Note: the PDK is modified. The flow below ran on IHP SG13G2 with a modified .lib file, in which the cells' delays, pin capacitances and power were randomly rescaled. The results are therefore not those of the original IHP SG13G2. The other PDK files (.lef, .gds, wire RC) are unchanged.

### src/rtl/iis_soft_mute.sv
// Stereo soft-mute stage: scales I2S sample pairs by a gain that ramps linearly
// between 0 and unity (Q1.15) whenever the mute request changes.
module iis_soft_mute #(
  parameter int GAIN_W = 16
) (
  input  logic              sck,
  input  logic              rst_n,
  input  logic              write_en,
  input  logic [31:0]       iis_adsp_left_data,
  input  logic [31:0]       iis_adsp_right_data,
  input  logic              regmap_mute_en,
  input  logic [7:0]        regmap_ramp_step,
  output logic              mute_out_valid,
  output logic [31:0]       mute_left_data,
  output logic [31:0]       mute_right_data,
  output logic [1:0]        mute_state,
  output logic [GAIN_W-1:0] mute_gain
);

  localparam int GE_W  = GAIN_W + 1;
  localparam int PR_W  = 32 + GE_W;
  localparam logic [GE_W-1:0] UNITY = GE_W'(1) << (GAIN_W - 1);

  typedef enum logic [1:0] {
    MUTED     = 2'd0,
    RAMP_UP   = 2'd1,
    UNMUTED   = 2'd2,
    RAMP_DOWN = 2'd3
  } state_e;

  state_e            state_q;
  state_e            state_d;
  logic [GAIN_W-1:0] gain_q;
  logic              valid_q;
  logic [31:0]       data_q [2];

  logic [GE_W-1:0]   gain_ext;
  logic [GE_W-1:0]   step_ext;
  logic [GE_W-1:0]   target;
  logic [GE_W-1:0]   sum_up;
  logic [GE_W-1:0]   gain_d;
  logic [31:0]       data_in [2];
  logic [31:0]       scaled  [2];

  // A zero step would freeze the ramp forever, so it is promoted to 1.
  assign gain_ext = {1'b0, gain_q};
  assign step_ext = (regmap_ramp_step == 8'd0) ? GE_W'(1) : GE_W'(regmap_ramp_step);
  assign target   = regmap_mute_en ? '0 : UNITY;
  assign sum_up   = gain_ext + step_ext;

  always_comb begin
    gain_d = gain_ext;
    if (gain_ext < target) begin
      gain_d = (sum_up > UNITY) ? UNITY : sum_up;
    end else if (gain_ext > target) begin
      gain_d = (gain_ext > step_ext) ? (gain_ext - step_ext) : '0;
    end
  end

  always_comb begin
    if ((gain_d == '0) && regmap_mute_en) begin
      state_d = MUTED;
    end else if ((gain_d == UNITY) && !regmap_mute_en) begin
      state_d = UNMUTED;
    end else if (gain_d < target) begin
      state_d = RAMP_UP;
    end else begin
      state_d = RAMP_DOWN;
    end
  end

  assign data_in[0] = iis_adsp_left_data;
  assign data_in[1] = iis_adsp_right_data;

  // Both channels use the gain held before this strobe; the arithmetic shift
  // truncates toward -inf, and gain <= unity means no saturation is required.
  genvar gi;
  generate
    for (gi = 0; gi < 2; gi++) begin : g_chan
      logic signed [PR_W-1:0] prod;
      assign prod       = PR_W'($signed(data_in[gi])) * PR_W'($signed(gain_ext));
      assign scaled[gi] = 32'(prod >>> (GAIN_W - 1));
    end
  endgenerate

  always_ff @(posedge sck) begin
    if (!rst_n) begin
      state_q <= MUTED;
      gain_q  <= '0;
      valid_q <= 1'b0;
      for (int i = 0; i < 2; i++) begin
        data_q[i] <= '0;
      end
    end else begin
      valid_q <= write_en;
      if (write_en) begin
        state_q <= state_d;
        gain_q  <= gain_d[GAIN_W-1:0];
        for (int i = 0; i < 2; i++) begin
          data_q[i] <= scaled[i];
        end
      end
    end
  end

  assign mute_out_valid  = valid_q;
  assign mute_left_data  = data_q[0];
  assign mute_right_data = data_q[1];
  assign mute_state      = state_q;
  assign mute_gain       = gain_q;

endmodule

### config.mk
export PLATFORM = ihp-sg13g2
export DESIGN_NAME = iis_soft_mute
export DESIGN_NICKNAME = d
export VERILOG_FILES = /design/src/rtl/iis_soft_mute.sv
export SDC_FILE = /design/constraint.sdc
export NUM_CORES = 2
export LEC_CHECK = 0
export ABC_AREA = 0
export BUFFER_PORTS_ARGS = -buffer_cell sg13g2_buf_4
export CORE_ASPECT_RATIO = 0.75
export CORE_MARGIN = 20
export CORE_UTILIZATION = 45
export CTS_CLUSTER_DIAMETER = 150
export DETAILED_ROUTE_END_ITERATION = 8
export LIB_FILES = /design/modified/sg13g2_stdcell_typ_1p20V_25C.lib
export SLEW_MARGIN = 0
export SYNTH_ARGS = -nofsm -noshare
export SYNTH_HDL_FRONTEND = slang
export SYNTH_SLANG_ARGS = --single-unit
### constraint.sdc
create_clock -name sck -period 7.6 [get_ports sck]
set_clock_uncertainty 0.05 [all_clocks]
set_input_delay 1.52 -clock sck [delete_from_list [all_inputs] [get_ports sck]]
set_output_delay 1.52 -clock sck [all_outputs]
set_load 0.03 [all_outputs]
### ihp-sg13g2_excerpts/config.mk
# Some lines of ihp-sg13g2/config.mk
# A value set with ?= is a default, which the design's own settings replace.
export DONT_USE_CELLS += \
sg13g2_lgcp_1 \
sg13g2_sighold \
sg13g2_slgcp_1 \
sg13g2_dfrbp_2
export CORE_MARGIN ?= 17.5
export PLACE_DENSITY ?= 0.65
export MIN_ROUTING_LAYER    ?= Metal2
export MAX_ROUTING_LAYER    ?= Metal5
### ihp-sg13g2_excerpts/tech.lef
# Some lines of ihp-sg13g2/lef/sg13g2_tech.lef
LAYER Metal2
  TYPE ROUTING ;
  DIRECTION VERTICAL ;
  PITCH 0.48 ;
  WIDTH 0.20 ;
END Metal2
LAYER Metal3
  TYPE ROUTING ;
  DIRECTION HORIZONTAL ;
  PITCH 0.42 ;
  WIDTH 0.20 ;
END Metal3
LAYER Metal4
  TYPE ROUTING ;
  DIRECTION VERTICAL ;
  PITCH 0.48 ;
  WIDTH 0.20 ;
END Metal4
LAYER Metal5
  TYPE ROUTING ;
  DIRECTION HORIZONTAL ;
  PITCH 0.42 ;
  WIDTH 0.20 ;
END Metal5
# Some lines of ihp-sg13g2/lef/sg13g2_stdcell.lef
SITE CoreSite
  CLASS CORE ;
  SIZE 0.48 BY 3.78 ;
END CoreSite
### ihp-sg13g2_excerpts/setRC.tcl
# Some lines of ihp-sg13g2/setRC.tcl
# kohm/um and pF/um, for estimates until the routed wires are extracted.
set_layer_rc -layer Metal2 -resistance 2.53519E-03 -capacitance 1.69121E-04
set_layer_rc -layer Metal3 -resistance 1.54329E-03 -capacitance 1.82832E-04
set_layer_rc -layer Metal4 -resistance 6.31424E-04 -capacitance 1.66454E-04
set_layer_rc -layer Metal5 -resistance 6.84051E-04 -capacitance 8.57431E-05
set_wire_rc -signal -resistance 2.07259E-03 -capacitance 1.73072E-04
set_wire_rc -clock -resistance 2.48603E-03 -capacitance 1.44812E-04
### ihp-sg13g2_excerpts/modified/cells.lib
/* modified .lib (not the original values) */
/* An excerpt, not the whole library; the values are the modified ones that the flow read. Cells:
   for some kinds of gate, the type with the most total area after synthesis. It also covers part of
   the worst setup path after layout. Some of that path's arcs have their delay table, with only the
   index points near the path's slews and loads. Where several tables fit an arc's edges, the
   slowest sets its delay; tables that set no delay on this path are left out. Further tables are
   examples, with their first few index points only. Everything else is left out. */
/* /design/modified/sg13g2_stdcell_typ_1p20V_25C.lib (modified) */
library (sg13g2_stdcell_typ_1p20V_25C) {
  delay_model : table_lookup;
  capacitive_load_unit (1,pf);
  leakage_power_unit : "1pW";
  time_unit : "1ns";
  voltage_unit : "1V";
  nom_voltage : 1.2;
  power_lut_template (POWER_7x7ds1) {
    variable_1 : input_transition_time;
    variable_2 : total_output_net_capacitance;
  }
  lu_table_template (TIMING_DELAY_7x7ds1) {
    variable_1 : input_net_transition;
    variable_2 : total_output_net_capacitance;
  }
  cell (sg13g2_a21oi_1) {
    area : 9.072;
    cell_leakage_power : 99.595;
    pin (Y) {
      direction : "output";
      function : "!((A1*A2)+B1)";
    }
    pin (A1) {
      direction : "input";
      capacitance : 0.00304406;
      rise_capacitance : 0.00301578;
      fall_capacitance : 0.00307234;
    }
    pin (A2) {
      direction : "input";
      capacitance : 0.00307998;
      rise_capacitance : 0.00312678;
      fall_capacitance : 0.00303319;
    }
    pin (B1) {
      direction : "input";
      capacitance : 0.00290707;
      rise_capacitance : 0.00297829;
      fall_capacitance : 0.00283587;
    }
  }
  cell (sg13g2_a21oi_2) {
    area : 14.5152;
    pin (Y) {
      direction : "output";
      function : "!((A1*A2)+B1)";
      timing () {
        related_pin : "A1";
        timing_sense : negative_unate;
        timing_type : combinational;
        cell_rise (TIMING_DELAY_7x7ds1) {
          index_1 ("0.0186, 0.0966");
          index_2 ("0.001, 0.0468");
          values ( \
            "0.0597649, 0.249928", \
            "0.0942171, 0.29525" \
          );
        }
      }
    }
    pin (A1) {
      direction : "input";
      capacitance : 0.00587117;
      rise_capacitance : 0.00581569;
      fall_capacitance : 0.00592664;
    }
    pin (A2) {
      direction : "input";
      capacitance : 0.00614108;
      rise_capacitance : 0.00623307;
      fall_capacitance : 0.00604909;
    }
    pin (B1) {
      direction : "input";
      capacitance : 0.00569651;
      rise_capacitance : 0.00583947;
      fall_capacitance : 0.00555355;
    }
  }
  cell (sg13g2_a221oi_1) {
    area : 14.5152;
    pin (Y) {
      direction : "output";
      function : "!((A1*A2)+(B1*B2)+C1)";
      timing () {
        related_pin : "B1";
        timing_sense : negative_unate;
        timing_type : combinational;
        when : "(A1 * !A2 * B2 * !C1)";
        cell_rise (TIMING_DELAY_7x7ds1) {
          index_1 ("0.0186, 0.0966, 0.174");
          index_2 ("0.001, 0.0234");
          values ( \
            "0.13361, 0.414725", \
            "0.170947, 0.45633", \
            "0.19822, 0.492684" \
          );
        }
      }
    }
    pin (A1) {
      direction : "input";
      capacitance : 0.00299622;
      rise_capacitance : 0.00297066;
      fall_capacitance : 0.00302177;
    }
    pin (A2) {
      direction : "input";
      capacitance : 0.00303249;
      rise_capacitance : 0.00308127;
      fall_capacitance : 0.00298373;
    }
    pin (B1) {
      direction : "input";
      capacitance : 0.00295378;
      rise_capacitance : 0.00294537;
      fall_capacitance : 0.00296218;
    }
    pin (B2) {
      direction : "input";
      capacitance : 0.0030508;
      rise_capacitance : 0.0031161;
      fall_capacitance : 0.0029855;
    }
    pin (C1) {
      direction : "input";
      capacitance : 0.00288446;
      rise_capacitance : 0.0029627;
      fall_capacitance : 0.00280621;
    }
  }
  cell (sg13g2_and2_1) {
    area : 9.072;
    cell_leakage_power : 81.1899;
    pin (X) {
      direction : "output";
      function : "(A*B)";
      timing () {
        related_pin : "A";
        timing_sense : positive_unate;
        timing_type : combinational;
        cell_rise (TIMING_DELAY_7x7ds1) {
          index_1 ("0.0186, 0.0966");
          index_2 ("0.001, 0.0234, 0.039");
          values ( \
            "0.0623196, 0.126977, 0.168058", \
            "0.092578, 0.15815, 0.19916" \
          );
        }
      }
    }
    pin (A) {
      direction : "input";
      capacitance : 0.00251713;
      rise_capacitance : 0.00251893;
      fall_capacitance : 0.00251533;
    }
    pin (B) {
      direction : "input";
      capacitance : 0.00251076;
      rise_capacitance : 0.0025636;
      fall_capacitance : 0.00245791;
    }
  }
  cell (sg13g2_buf_1) {
    area : 7.2576;
    cell_leakage_power : 111.42;
    pin (X) {
      direction : "output";
      function : "A";
      timing () {
        related_pin : "A";
        timing_sense : positive_unate;
        timing_type : combinational;
        cell_rise (TIMING_DELAY_7x7ds1) {
          index_1 ("0.0186, 0.0966, 0.174");
          index_2 ("0.001, 0.0234");
          values ( \
            "0.0705753, 0.163747", \
            "0.117824, 0.211904", \
            "0.147379, 0.242506" \
          );
        }
      }
    }
    pin (A) {
      direction : "input";
      capacitance : 0.00172018;
      rise_capacitance : 0.00174247;
      fall_capacitance : 0.00169788;
    }
  }
  cell (sg13g2_dfrbpq_1) {
    area : 48.9888;
    cell_leakage_power : 342.046;
    pin (Q) {
      direction : "output";
      function : "IQ";
      timing () {
        related_pin : "CLK";
        timing_sense : non_unate;
        timing_type : rising_edge;
        cell_rise (TIMING_DELAY_7x7ds1) {
          index_1 ("0.0186, 0.0966, 0.174");
          index_2 ("0.001, 0.0234");
          values ( \
            "0.193827, 0.274729", \
            "0.240415, 0.32203", \
            "0.272244, 0.35371" \
          );
        }
      }
    }
    pin (CLK) {
      direction : "input";
      capacitance : 0.00243732;
      rise_capacitance : 0.00261303;
      fall_capacitance : 0.00223232;
    }
    pin (D) {
      direction : "input";
      capacitance : 0.00124927;
      rise_capacitance : 0.00124039;
      fall_capacitance : 0.00125815;
    }
    pin (RESET_B) {
      direction : "input";
      capacitance : 0.00447626;
      rise_capacitance : 0.004485;
      fall_capacitance : 0.00446897;
    }
    ff (IQ,IQN) {
      clear : "RESET_B'";
      clocked_on : "CLK";
      next_state : "D";
    }
  }
  cell (sg13g2_inv_1) {
    area : 5.4432;
    cell_leakage_power : 44.7323;
    pin (Y) {
      direction : "output";
      function : "!(A)";
      timing () {
        related_pin : "A";
        timing_sense : negative_unate;
        timing_type : combinational;
        cell_rise (TIMING_DELAY_7x7ds1) {
          index_1 ("0.0186, 0.0966");
          index_2 ("0.001, 0.0234");
          values ( \
            "0.0250889, 0.103574", \
            "0.0485967, 0.155402" \
          );
        }
      }
    }
    pin (A) {
      direction : "input";
      capacitance : 0.00223661;
      rise_capacitance : 0.00227698;
      fall_capacitance : 0.00219625;
    }
  }
  cell (sg13g2_mux2_1) {
    area : 18.144;
    cell_leakage_power : 120.706;
    pin (X) {
      direction : "output";
      function : "(!S*A0)+(S*A1)";
      timing () {
        related_pin : "A0";
        timing_sense : positive_unate;
        timing_type : combinational;
        cell_rise (TIMING_DELAY_7x7ds1) {
          index_1 ("0.0186, 0.0966");
          index_2 ("0.001, 0.0234");
          values ( \
            "0.0668757, 0.126655", \
            "0.0969375, 0.156998" \
          );
        }
      }
    }
    pin (A0) {
      direction : "input";
      capacitance : 0.00247469;
      rise_capacitance : 0.00251248;
      fall_capacitance : 0.00243689;
    }
    pin (A1) {
      direction : "input";
      capacitance : 0.0025673;
      rise_capacitance : 0.00260494;
      fall_capacitance : 0.00252966;
    }
    pin (S) {
      direction : "input";
      capacitance : 0.00449478;
      rise_capacitance : 0.00453597;
      fall_capacitance : 0.00445359;
    }
  }
  cell (sg13g2_nand2_1) {
    area : 7.2576;
    cell_leakage_power : 45.4975;
    pin (Y) {
      direction : "output";
      function : "!(A*B)";
      internal_power () {
        related_pin : "B";
        rise_power (POWER_7x7ds1) {
          index_1 ("0.0186, 0.0966");
          index_2 ("0.001, 0.0234");
          values ( \
            "0.00130434, 0.001403", \
            "0.00120234, 0.00131197" \
          );
        }
      }
    }
    pin (A) {
      direction : "input";
      capacitance : 0.00253962;
      rise_capacitance : 0.00257632;
      fall_capacitance : 0.00250291;
    }
    pin (B) {
      direction : "input";
      capacitance : 0.00262075;
      rise_capacitance : 0.00272451;
      fall_capacitance : 0.00251698;
    }
  }
  cell (sg13g2_nand3_1) {
    area : 9.072;
    pin (Y) {
      direction : "output";
      function : "!(A*B*C)";
      timing () {
        related_pin : "B";
        timing_sense : negative_unate;
        timing_type : combinational;
        cell_fall (TIMING_DELAY_7x7ds1) {
          index_1 ("0.174, 0.3294");
          index_2 ("0.001, 0.0234, 0.039");
          values ( \
            "0.111867, 0.295349, 0.405667", \
            "0.138669, 0.357891, 0.476775" \
          );
        }
      }
    }
    pin (A) {
      direction : "input";
      capacitance : 0.0025342;
      rise_capacitance : 0.00256585;
      fall_capacitance : 0.00250254;
    }
    pin (B) {
      direction : "input";
      capacitance : 0.00264835;
      rise_capacitance : 0.00274112;
      fall_capacitance : 0.00255558;
    }
    pin (C) {
      direction : "input";
      capacitance : 0.00262167;
      rise_capacitance : 0.00272822;
      fall_capacitance : 0.00251512;
    }
  }
  cell (sg13g2_nor2_1) {
    area : 7.2576;
    cell_leakage_power : 43.1202;
    pin (Y) {
      direction : "output";
      function : "!(A+B)";
      timing () {
        related_pin : "A";
        timing_sense : negative_unate;
        timing_type : combinational;
        cell_rise (TIMING_DELAY_7x7ds1) {
          index_1 ("0.0186, 0.0966, 0.174");
          index_2 ("0.001, 0.0234, 0.039");
          values ( \
            "0.0536933, 0.221334, 0.336251", \
            "0.0839816, 0.261171, 0.376475", \
            "0.100439, 0.295931, 0.412705" \
          );
        }
      }
    }
    pin (A) {
      direction : "input";
      capacitance : 0.00288865;
      rise_capacitance : 0.00286157;
      fall_capacitance : 0.00291572;
    }
    pin (B) {
      direction : "input";
      capacitance : 0.00277311;
      rise_capacitance : 0.00284313;
      fall_capacitance : 0.00270307;
    }
  }
  cell (sg13g2_o21ai_1) {
    area : 9.072;
    cell_leakage_power : 72.1848;
    pin (Y) {
      direction : "output";
      function : "!((A1+A2)*B1)";
      timing () {
        related_pin : "A2";
        timing_sense : negative_unate;
        timing_type : combinational;
        cell_rise (TIMING_DELAY_7x7ds1) {
          index_1 ("0.0966, 0.174, 0.3294");
          index_2 ("0.001, 0.0234");
          values ( \
            "0.100203, 0.287271", \
            "0.123738, 0.326946", \
            "0.157692, 0.400701" \
          );
        }
      }
      internal_power () {
        related_pin : "B1";
        rise_power (POWER_7x7ds1) {
          index_1 ("0.0186, 0.0966");
          index_2 ("0.001, 0.0234, 0.039");
          values ( \
            "0.00112199, 0.00146223, 0.00145718", \
            "0.00102038, 0.00130586, 0.00133168" \
          );
        }
      }
    }
    pin (A1) {
      direction : "input";
      capacitance : 0.00354013;
      rise_capacitance : 0.00363739;
      fall_capacitance : 0.00344287;
    }
    pin (A2) {
      direction : "input";
      capacitance : 0.00350763;
      rise_capacitance : 0.00370392;
      fall_capacitance : 0.00331134;
    }
    pin (B1) {
      direction : "input";
      capacitance : 0.00337011;
      rise_capacitance : 0.0034646;
      fall_capacitance : 0.00327562;
    }
  }
  cell (sg13g2_or2_1) {
    area : 9.072;
    cell_leakage_power : 105.703;
    pin (X) {
      direction : "output";
      function : "(A+B)";
      timing () {
        related_pin : "A";
        timing_sense : positive_unate;
        timing_type : combinational;
        cell_rise (TIMING_DELAY_7x7ds1) {
          index_1 ("0.0186, 0.0966");
          index_2 ("0.001, 0.0234, 0.039");
          values ( \
            "0.049039, 0.106437, 0.144223", \
            "0.0813714, 0.139224, 0.177057" \
          );
        }
      }
    }
    pin (A) {
      direction : "input";
      capacitance : 0.00264156;
      rise_capacitance : 0.00263145;
      fall_capacitance : 0.00265166;
    }
    pin (B) {
      direction : "input";
      capacitance : 0.00245792;
      rise_capacitance : 0.00251339;
      fall_capacitance : 0.00240244;
    }
  }
  cell (sg13g2_tiehi) {
    area : 7.2576;
    cell_leakage_power : 38.9043;
    pin (L_HI) {
      direction : "output";
      function : "1";
    }
  }
  cell (sg13g2_xnor2_1) {
    area : 14.5152;
    cell_leakage_power : 185.029;
    pin (Y) {
      direction : "output";
      function : "!(A^B)";
      timing () {
        related_pin : "B";
        timing_sense : positive_unate;
        timing_type : combinational;
        when : "A";
        cell_rise (TIMING_DELAY_7x7ds1) {
          index_1 ("0.0186, 0.0966, 0.174, 0.3294");
          index_2 ("0.001, 0.0234");
          values ( \
            "0.0857706, 0.169969", \
            "0.126417, 0.212514", \
            "0.153316, 0.240539", \
            "0.19131, 0.281679" \
          );
        }
      }
      internal_power () {
        related_pin : "B";
        rise_power (POWER_7x7ds1) {
          index_1 ("0.0186, 0.0966, 0.174");
          index_2 ("0.001, 0.0234");
          values ( \
            "0.00803421, 0.00800082", \
            "0.00769364, 0.00785287", \
            "0.00769928, 0.00786695" \
          );
        }
      }
    }
    pin (A) {
      direction : "input";
      capacitance : 0.0053407;
      rise_capacitance : 0.00537223;
      fall_capacitance : 0.00530917;
    }
    pin (B) {
      direction : "input";
      capacitance : 0.00483389;
      rise_capacitance : 0.00485413;
      fall_capacitance : 0.00481366;
    }
  }
  cell (sg13g2_xor2_1) {
    area : 14.5152;
    pin (X) {
      direction : "output";
      function : "(A^B)";
      timing () {
        related_pin : "B";
        timing_sense : positive_unate;
        timing_type : combinational;
        when : "!A";
        cell_rise (TIMING_DELAY_7x7ds1) {
          index_1 ("0.0186, 0.0966, 0.174, 0.3294, 0.6408");
          index_2 ("0.001, 0.0234, 0.039");
          values ( \
            "0.0943221, 0.256217, 0.368193", \
            "0.133782, 0.298413, 0.411338", \
            "0.16061, 0.325337, 0.438248", \
            "0.200219, 0.365351, 0.478532", \
            "0.255946, 0.424343, 0.537972" \
          );
        }
      }
    }
    pin (A) {
      direction : "input";
      capacitance : 0.00545801;
      rise_capacitance : 0.00552297;
      fall_capacitance : 0.00539304;
    }
    pin (B) {
      direction : "input";
      capacitance : 0.00487883;
      rise_capacitance : 0.00495593;
      fall_capacitance : 0.00480173;
    }
  }
}
The following results are with the modified .lib, not the original.
# [Word level (Yosys, flattened, before mapping)]
# Memories as Yosys holds them, arrays and structs flattened.
# Index checks and enable logic that the tools add are counted.
[classes] add_sub_neg=2 multipliers=2 div_mod_pow=0 n_lt_le_gt_ge=5 eq_ne=1 n_shift=0 n_mux=15 bitwise_logic=2 reduce_logical=5
[op_table] operator="$mul 32x17->47" count=2
[op_table] operator="$mux 17" count=4
[op_table] operator="$mux 32" count=2
[op_table] operator="$add 16x8->17" count=1
[op_table] operator="$eq 17x16->1 const B" count=1
[op_table] operator="$gt 17x16->1 const B" count=1
[op_table] operator="$logic_not 17->1" count=1
[op_table] operator="$lt 17x16->1" count=1
[op_table] operator="$sub 16x8->17" count=1
[op_table] operator="$gt 16x16->1" count=1
[op_table] operator="$gt 16x8->1" count=1
[op_table] operator="$lt 16x16->1" count=1
[op_table] operator="$mux 16" count=1
[op_table] operator="$logic_not 8->1" count=1
[op_table] operator="$mux 8" count=1
[op_table] operator="$mux 2" count=3
[op_table] operator="$mux 1" count=4
[op_table] operator="$logic_and 1x1->1" count=2
[op_table] operator="$or 1x1->1" count=2
[op_table] operator="$logic_not 1->1" count=1
[word_totals] regBits=19 latchBits=0 mem_bits_rw=64 romBits=0 input_bits=76 output_inout_bits=83 word_cells=36 memories=1
[memory_table] name="data_q" depth=2 word_bits=32 rd=2 rd_clocked_by_memory_dff=0 write_ports=2 line_no="35" rtl="logic [31:0] data_q [2];"

# [Logic depth before layout (Yosys ltp)]
[depth] ltp_word=10 mapped_depth=42 ltp_nobuf=31

# [Worst setup path before layout]
# Ideal clock, no wire load.
[synth_path] path_kind="input to register" start="input port iis_adsp_left_data[0]" end="memory data_q[0][30]" setup_time_ps=166 arrival_time_ps=6815 required_ps=7384 path_slack_ps=569 cell_stages=39 n_path_buf=9 cell_sequence="buf_2 -> buf_2 -> buf_2 -> and2_1 -> buf_1 -> a221oi_1 -> a21oi_1 -> xnor2_1 -> xnor2_1 -> buf_2 -> xnor2_1 -> buf_2 -> mux2_1 -> a221oi_1 -> nand2b_1 -> a221oi_1 -> or3_1 -> a221oi_1 -> [3 not listed] -> o21ai_1 -> buf_8 -> a21oi_2 -> o21ai_1 -> buf_8 -> a21o_2 -> a21oi_2 -> o21ai_1 -> a22oi_1 -> buf_4 -> nand2_1 -> a21oi_2 -> o21ai_1 -> a21oi_1 -> o21ai_1 -> xnor2_1 -> nand2_2 -> a21oi_2"
[synth_rtl] element="from (decl)" line_no="9" rtl="input logic [31:0] iis_adsp_left_data,"
[synth_rtl] element="to (decl)" line_no="35"

# [Use of the excerpt's cells after synthesis]
[synth_cells_by_type] lib_cell="xnor2_1" count=1358 total_area_um2=19711.6
[synth_cells_by_type] lib_cell="nand2_1" count=1653 total_area_um2=11996.8
[synth_cells_by_type] lib_cell="o21ai_1" count=927 total_area_um2=8409.7
[synth_cells_by_type] lib_cell="xor2_1" count=489 total_area_um2=7097.9
[synth_cells_by_type] lib_cell="a21oi_1" count=581 total_area_um2=5270.8
[synth_cells_by_type] lib_cell="nor2_1" count=662 total_area_um2=4804.5
[synth_cells_by_type] lib_cell="dfrbpq_1" count=83 total_area_um2=4066.1
[synth_cells_by_type] lib_cell="buf_1" count=555 total_area_um2=4028.0
[synth_cells_by_type] lib_cell="and2_1" count=289 total_area_um2=2621.8
[synth_cells_by_type] lib_cell="or2_1" count=235 total_area_um2=2131.9
[synth_cells_by_type] lib_cell="nand3_1" count=177 total_area_um2=1605.7
[synth_cells_by_type] lib_cell="inv_1" count=244 total_area_um2=1328.1
[synth_cells_by_type] lib_cell="a221oi_1" count=86 total_area_um2=1248.3
[synth_cells_by_type] lib_cell="mux2_1" count=37 total_area_um2=671.3
[synth_cells_by_type] lib_cell="a21oi_2" count=10 total_area_um2=145.2
[synth_cells_by_type] lib_cell="tiehi" count=1 total_area_um2=7.3
[synth_cells_by_type] lib_cell="other types (22)" count=1879 total_area_um2=22918.0
[synth_cells_by_type] lib_cell="all cells" count=9266 total_area_um2=98063.1

# [Slew, load and delay along the final worst setup path]
# Extracted parasitics: loads include the wires, and delays are computed at the effective capacitance, not at the whole load.
[layout_path_start] path_kind="input to register" input_arrival_ns=1.5200
[layout_arcs] lib_cell="buf_4" arc="A->X" edge_in_out="rise->rise" input_wire_delay_ns=0.0000 input_slew_ns=0.0001 output_load_pF=0.0623 cell_delay_ns=0.1555 out_arrival_ns=1.6756
[layout_arcs] lib_cell="buf_8" arc="A->X" edge_in_out="rise->rise" input_wire_delay_ns=0.0038 input_slew_ns=0.1082 output_load_pF=0.0332 cell_delay_ns=0.1563 out_arrival_ns=1.8356
[layout_arcs] lib_cell="buf_2" arc="A->X" edge_in_out="rise->rise" input_wire_delay_ns=0.0007 input_slew_ns=0.0467 output_load_pF=0.0213 cell_delay_ns=0.1430 out_arrival_ns=1.9794
[layout_arcs] lib_cell="a22oi_1" arc="A2->Y" edge_in_out="rise->fall" input_wire_delay_ns=0.0002 input_slew_ns=0.0763 output_load_pF=0.0044 cell_delay_ns=0.1200 out_arrival_ns=2.0996
[layout_arcs] lib_cell="o21ai_1" arc="A2->Y" edge_in_out="fall->rise" input_wire_delay_ns=0.0000 input_slew_ns=0.1053 output_load_pF=0.0120 cell_delay_ns=0.1955 out_arrival_ns=2.2951
[layout_arcs] lib_cell="xor2_1" arc="B->X" edge_in_out="rise->rise" input_wire_delay_ns=0.0002 input_slew_ns=0.1766 output_load_pF=0.0063 cell_delay_ns=0.2002 out_arrival_ns=2.4955
[layout_arcs] lib_cell="xnor2_1" arc="B->Y" edge_in_out="rise->rise" input_wire_delay_ns=0.0000 input_slew_ns=0.1114 output_load_pF=0.0083 cell_delay_ns=0.1596 out_arrival_ns=2.6551
[layout_arcs] lib_cell="xor2_1" arc="B->X" edge_in_out="rise->rise" input_wire_delay_ns=0.0001 input_slew_ns=0.1336 output_load_pF=0.0079 cell_delay_ns=0.1972 out_arrival_ns=2.8523
[layout_arcs] lib_cell="xnor2_1" arc="A->Y" edge_in_out="rise->rise" input_wire_delay_ns=0.0001 input_slew_ns=0.1314 output_load_pF=0.0173 cell_delay_ns=0.2426 out_arrival_ns=3.0950
[layout_arcs] lib_cell="nand3_1" arc="B->Y" edge_in_out="rise->fall" input_wire_delay_ns=0.0004 input_slew_ns=0.2408 output_load_pF=0.0089 cell_delay_ns=0.1935 out_arrival_ns=3.2889
[layout_arcs] lib_cell="a221oi_1" arc="B1->Y" edge_in_out="fall->rise" input_wire_delay_ns=0.0001 input_slew_ns=0.1373 output_load_pF=0.0107 cell_delay_ns=0.3103 out_arrival_ns=3.5993
[layout_arcs] lib_cell="buf_2" arc="A->X" edge_in_out="rise->rise" input_wire_delay_ns=0.0002 input_slew_ns=0.2765 output_load_pF=0.0122 cell_delay_ns=0.2262 out_arrival_ns=3.8257
[layout_arcs] lib_cell="[24 not listed]"
[layout_arcs] lib_cell="buf_1" arc="A->X" edge_in_out="rise->rise" input_wire_delay_ns=0.0002 input_slew_ns=0.0636 output_load_pF=0.0054 cell_delay_ns=0.1161 out_arrival_ns=6.8018
[layout_arcs] lib_cell="buf_1" arc="A->X" edge_in_out="rise->rise" input_wire_delay_ns=0.0001 input_slew_ns=0.0463 output_load_pF=0.0037 cell_delay_ns=0.0985 out_arrival_ns=6.9004
[layout_arcs] lib_cell="buf_1" arc="A->X" edge_in_out="rise->rise" input_wire_delay_ns=0.0000 input_slew_ns=0.0366 output_load_pF=0.0042 cell_delay_ns=0.0946 out_arrival_ns=6.9951
[layout_arcs] lib_cell="buf_1" arc="A->X" edge_in_out="rise->rise" input_wire_delay_ns=0.0000 input_slew_ns=0.0386 output_load_pF=0.0026 cell_delay_ns=0.0893 out_arrival_ns=7.0845
[layout_arcs] lib_cell="buf_1" arc="A->X" edge_in_out="rise->rise" input_wire_delay_ns=0.0000 input_slew_ns=0.0306 output_load_pF=0.0045 cell_delay_ns=0.0923 out_arrival_ns=7.1768
[layout_arcs] lib_cell="buf_1" arc="A->X" edge_in_out="rise->rise" input_wire_delay_ns=0.0000 input_slew_ns=0.0400 output_load_pF=0.0052 cell_delay_ns=0.1010 out_arrival_ns=7.2779
[layout_arcs] lib_cell="buf_1" arc="A->X" edge_in_out="rise->rise" input_wire_delay_ns=0.0001 input_slew_ns=0.0442 output_load_pF=0.0039 cell_delay_ns=0.0983 out_arrival_ns=7.3762
[layout_arcs] lib_cell="buf_1" arc="A->X" edge_in_out="rise->rise" input_wire_delay_ns=0.0000 input_slew_ns=0.0378 output_load_pF=0.0038 cell_delay_ns=0.0940 out_arrival_ns=7.4703
[layout_arcs] lib_cell="buf_1" arc="A->X" edge_in_out="rise->rise" input_wire_delay_ns=0.0000 input_slew_ns=0.0370 output_load_pF=0.0066 cell_delay_ns=0.1049 out_arrival_ns=7.5753
[layout_arcs] lib_cell="xnor2_1" arc="B->Y" edge_in_out="rise->rise" input_wire_delay_ns=0.0001 input_slew_ns=0.0515 output_load_pF=0.0074 cell_delay_ns=0.1271 out_arrival_ns=7.7025
[layout_arcs] lib_cell="nand2_2" arc="B->Y" edge_in_out="rise->fall" input_wire_delay_ns=0.0001 input_slew_ns=0.1153 output_load_pF=0.0120 cell_delay_ns=0.1028 out_arrival_ns=7.8054
[layout_arcs] lib_cell="a21oi_2" arc="A1->Y" edge_in_out="fall->rise" input_wire_delay_ns=0.0002 input_slew_ns=0.0902 output_load_pF=0.0015 cell_delay_ns=0.0934 out_arrival_ns=7.8990
[layout_capture] arrival_time_ns=7.8990 required_ns=7.7327 path_slack_ns=-0.1663

The following results are with the modified .lib, not the original.
==> results <==
- Leaving out fill and tap cells, the most frequent cell in the layout is nand2_1.
- The die height is 444 um.
- The global-route wire length before repair is 380000 um.
- The initial utilization of the core area, before any placement, comes to 45.4%.
- The first detailed-routing pass took 5 iterations.
- The family with the most delay on the worst path is buffers and inverters.
- The logic depth of the worst register-to-register path is 41.
- The maximum number of pins on one net before global-route repair is 17.
- The share of the clock period used by the worst path is 102%.
- The worst hold endpoint is data_q[0][12].
- The detail route stage leaves a number of antenna-violating nets equal to 0.
- The detailed-routed wire length on Metal4 is around 14000 um.
- The tap cell count is 0.
- CTS built an H-tree with a depth of 4.
- The largest single stage delay on the critical path is 0.31 ns.
- The global-route total usage across every layer is 12.1%.
- The count of endpoints failing setup in the final report is 1.
- Counting distinct cell types in the post-synthesis netlist gives 38.
- The post-cts hold buffer count is 0.
- For this design the top-level I/O count stands at 159.
- Setup repair after global routing could not meet its margin everywhere.
- The number of sinks on the clock net is 83.
- The clock-pin slew on the worst setup and hold paths is 0.04 ns.
- The number of design-rule violations left by the first detailed-router iteration is 3679.
- Buffers inserted during clock tree synthesis total 17.
- The maximum operating frequency is 0.129 GHz.
- The fraction of final layout cells with drive strength greater than 1 is 5.85%.
- Detailed routing inserted a total of 62600 vias.
- The worst reg-to-reg setup slack is 0.24 ns.
- In the synthesized netlist, the number of instances is 9266.
- At the end of routability-driven placement, the weighted congestion stood at ~0.53.
- The launching element type of the critical path is an input port.
- The via count of the first global-routing pass is 58400.
- After layout, the design draws a total of 11400 uW.
- The setup path with the least slack is of type in2reg.
- The internal power of the cells totals 5240 uW.
- The flow ran to the end, but the final reports show violations.
- The worst hold path was traced through 2 stages.
- The number of buffers added on ports is 158.
- The most used flip-flop cell after synthesis is dfrbpq_1.
- After detailed routing, the number of vias per cell comes to 6.13.
- STA puts the critical path data required time at 7.73 ns.
- The number of max-fanout violations in the final report is 1.
- In the final routing, the length of wire on Metal2 measures 111000 um.
- The total overflow left after global routing is 0.
- The die footprint is between 200000 and 300000 um2.
- The mean area per synthesized cell is 10.6 um2.
- The number of flip-flops and latches in the synthesized netlist is 83.
- The worst pin sits at a relative slew slack of 74.0%.
- The final reports fail on fanout limit, setup timing.
- The sum of buffers and inverters on the critical path is 33.
- The launch instance of the worst register-to-register path is mute_gain[8].
- The growth of design area from synthesis to finish is 6.56%.
- In the routed design, unresolved DRC markers number 0.
- At the worst endpoint, the arrival time is 7.90 ns.
- The aggregate negative setup slack is -0.166 ns.
- The number of placement rows is 106.
- The core utilization of the finished layout is 48.4%.
- For this run, the number of Yosys warnings is 1.
- The slowest stage cell on the critical path is a221oi_1.
- The clock network accounts for 4.9% of the total power.
- The max-slew violation total from the final report is 0.
- In this design, the critical path's most frequently occurring cell is buf_1.
- The sequential share of power is under 10%.
- Across the VDD grid, the largest voltage drop is about 13 mV.
- Per report_power, the combinational group accounts for 89.2% of the total.
- The terminus of the critical flop-to-flop path is data_q[0][40].
- The maximum fanout count along the critical path is 7.
- Wire segments on Metal3 add up to 130000 um in the final route.
- For this block, the routed nets add up to 256000 um of wire.
- Leaving out fill and tap cells, the most frequent cells in the layout are nand2_1, buf_1, xnor2_1, o21ai_1, nor2_1.
- The startpoint identified for the worst hold timing path is data_q[0][12].
- After layout, the worst setup slack is -0.166 ns.
- The total power per unit cell area is 109 nW/um2.
- The initial antenna violation count came to 0.
- The worst setup path is captured at a register.
- The deepest clock path buffer count is 2.
- The wire-length estimate of the detail-placed layout is 215000 um.
- The final number of hold-violating endpoints is 0.
- After routing the design area is ~100000 um2.
- The clock reaches the later pin of the worst-skew pair after 0.34 ns.
- In this run the static leakage power is 5.16 uW.
- Clock tree synthesis selected as its root buffer the cell buf_16.
- The cell area after placement is 99600 um2.
- The smallest clock period supported by the final layout is computed as 7.77 ns.
- The tool flagged a number of max-cap violations equal to 0.
- The switching share of power is 54.0%.
- The worst min-delay path class is reg2reg.
- The clock tree from TritonCTS is built.
- Of the synthesized area, sequential elements account for 4.15%.
- The net count of the finished layout is 10300.
- After detailed routing, the average wire length per cell comes to 25.1 um.
- The switching component of the power is around 6200 uW.
- For the pin with the worst max-slew slack, the measured transition is 0.652 ns.
- The post-synthesis instance area is 98100 um2.
- The total area inside the core boundary comes to between 200000 and 250000 um2.
- The die is 579 um wide.
[Yosys cell counts (2+ instances only)]
library cell     n  share of area (%)
a21oi_2         10               0.15
and3_1          32               0.41
a21oi_1        581                5.4
or3_1           39               0.51
mux4_1           2              0.078
dfrbpq_1        83                4.1
nand2_2         11               0.12
a21o_1         186                2.4
nor2_2           4              0.044
or4_1           11               0.16
and4_1          21               0.31
nand2_1       1653                 12
xnor2_1       1358                 20
inv_2            2              0.015
nor2b_1        174                1.6
buf_1          555                4.1
nand2b_1       270                2.5
nand4_1        153                1.7
buf_16          26                1.2
nor2_1         662                4.9
nor3_1         116                1.1
a22oi_1        281                3.1
inv_1          244                1.4
nand3_1        177                1.6
xor2_1         489                7.2
mux2_1          37               0.68
buf_4          127                1.9
nand3b_1        28               0.36
and2_1         289                2.7
buf_2          213                2.0
o21ai_1        927                8.6
or2_1          235                2.2
nor4_2           4              0.089
buf_8          141                3.4
a221oi_1        86                1.3
nor4_1          37               0.41
[power groups by stage]
stage | combinational, uW | sequential [uW] | clock, uW
6_report | 10200 | 675 | 557
3_3_place_gp | 9090 | 683 | 0
2_1_floorplan | 7260 | 731 | 0
4_1_cts | 9460 | 677 | 571
3_5_place_dp | 9360 | 682 | 0
5_1_grt | 11200 | 686 | 596
[state kept, by name, indices dropped and copies added (netlist names)]
signal,flops
mute_out_valid,1
data_q,64
mute_state,2
mute_gain,16
[through the flow]
stage	hold slack, ns	worst slack, ns	instances
floorplan	0.430	0.569	9348
global placement	0.326	-0.575	9910
detailed placement	0.328	-0.663	9911
CTS	0.346	-0.00427	9961
global route	0.361	-0.614	10200
finish	0.338	-0.166	10200
[metal layers]
| metal | up-vias | track usage, % | part of all wire, % |
|---|---|---|---|
| Metal1 | 32000 | - | - |
| Metal2 | 28100 | 25.1 | 43 |
| Metal3 | 2470 | 23.2 | 51 |
| Metal4 | 77 | 0.297 | 5.4 |
| Metal5 | - | 0.104 | 0.47 |
[timing repair]
action / 4_1_cts / 5_1_grt
gates resized for setup: 5 / 304
setup buffers: 20 / 266
endpoints found under the setup margin: 6 / 24
pin swaps: 8 / 351
[worst max path at each step]
| stage | start | to | slack [ns] | cells after the start |
|---|---|---|---|---|
| after floorplan | iis_adsp_left_data[0] | data_q[0][30] | 0.57 | 39 |
| after global placement | iis_adsp_right_data[2] | data_q[0][63] | -0.58 | 36 |
| after detailed placement | iis_adsp_right_data[2] | data_q[0][63] | -0.66 | 36 |
| after CTS | iis_adsp_right_data[2] | data_q[0][63] | -0.004 | 35 |
| after global routing | iis_adsp_left_data[9] | data_q[0][9] | -0.61 | 48 |
| final | iis_adsp_left_data[9] | data_q[0][9] | -0.17 | 48 |
[cells by family after synthesis]
family / count (synthesis) / synth area share, %
compound gates: 2072 / 20.9
xor+xnor: 1847 / 27.3
buf+inv: 1308 / 13.9
flops: 83 / 4.15
mux: 39 / 0.762
other cells: 1 / 0.00740
simple gates: 3916 / 32.9
[area by class of cell]
cell class | count | area, um2
inverter | 246 | 1340
clock buffer | 30 | 960
tie | 83 | 602
multi-input combinational | 7874 | 80900
timing repair buffer | 1905 | 16600
fill | 13500 | 111000
sequential | 83 | 4080
antenna | 2 | 10.9
[tightest hold or removal path, delay by kind of cell (launching register included)]
family          cells  cell delay, ns
flops               1            0.22
compound gates      1            0.07
simple gates        1            0.05
Note: power is estimated with default switching activity, not from simulation.
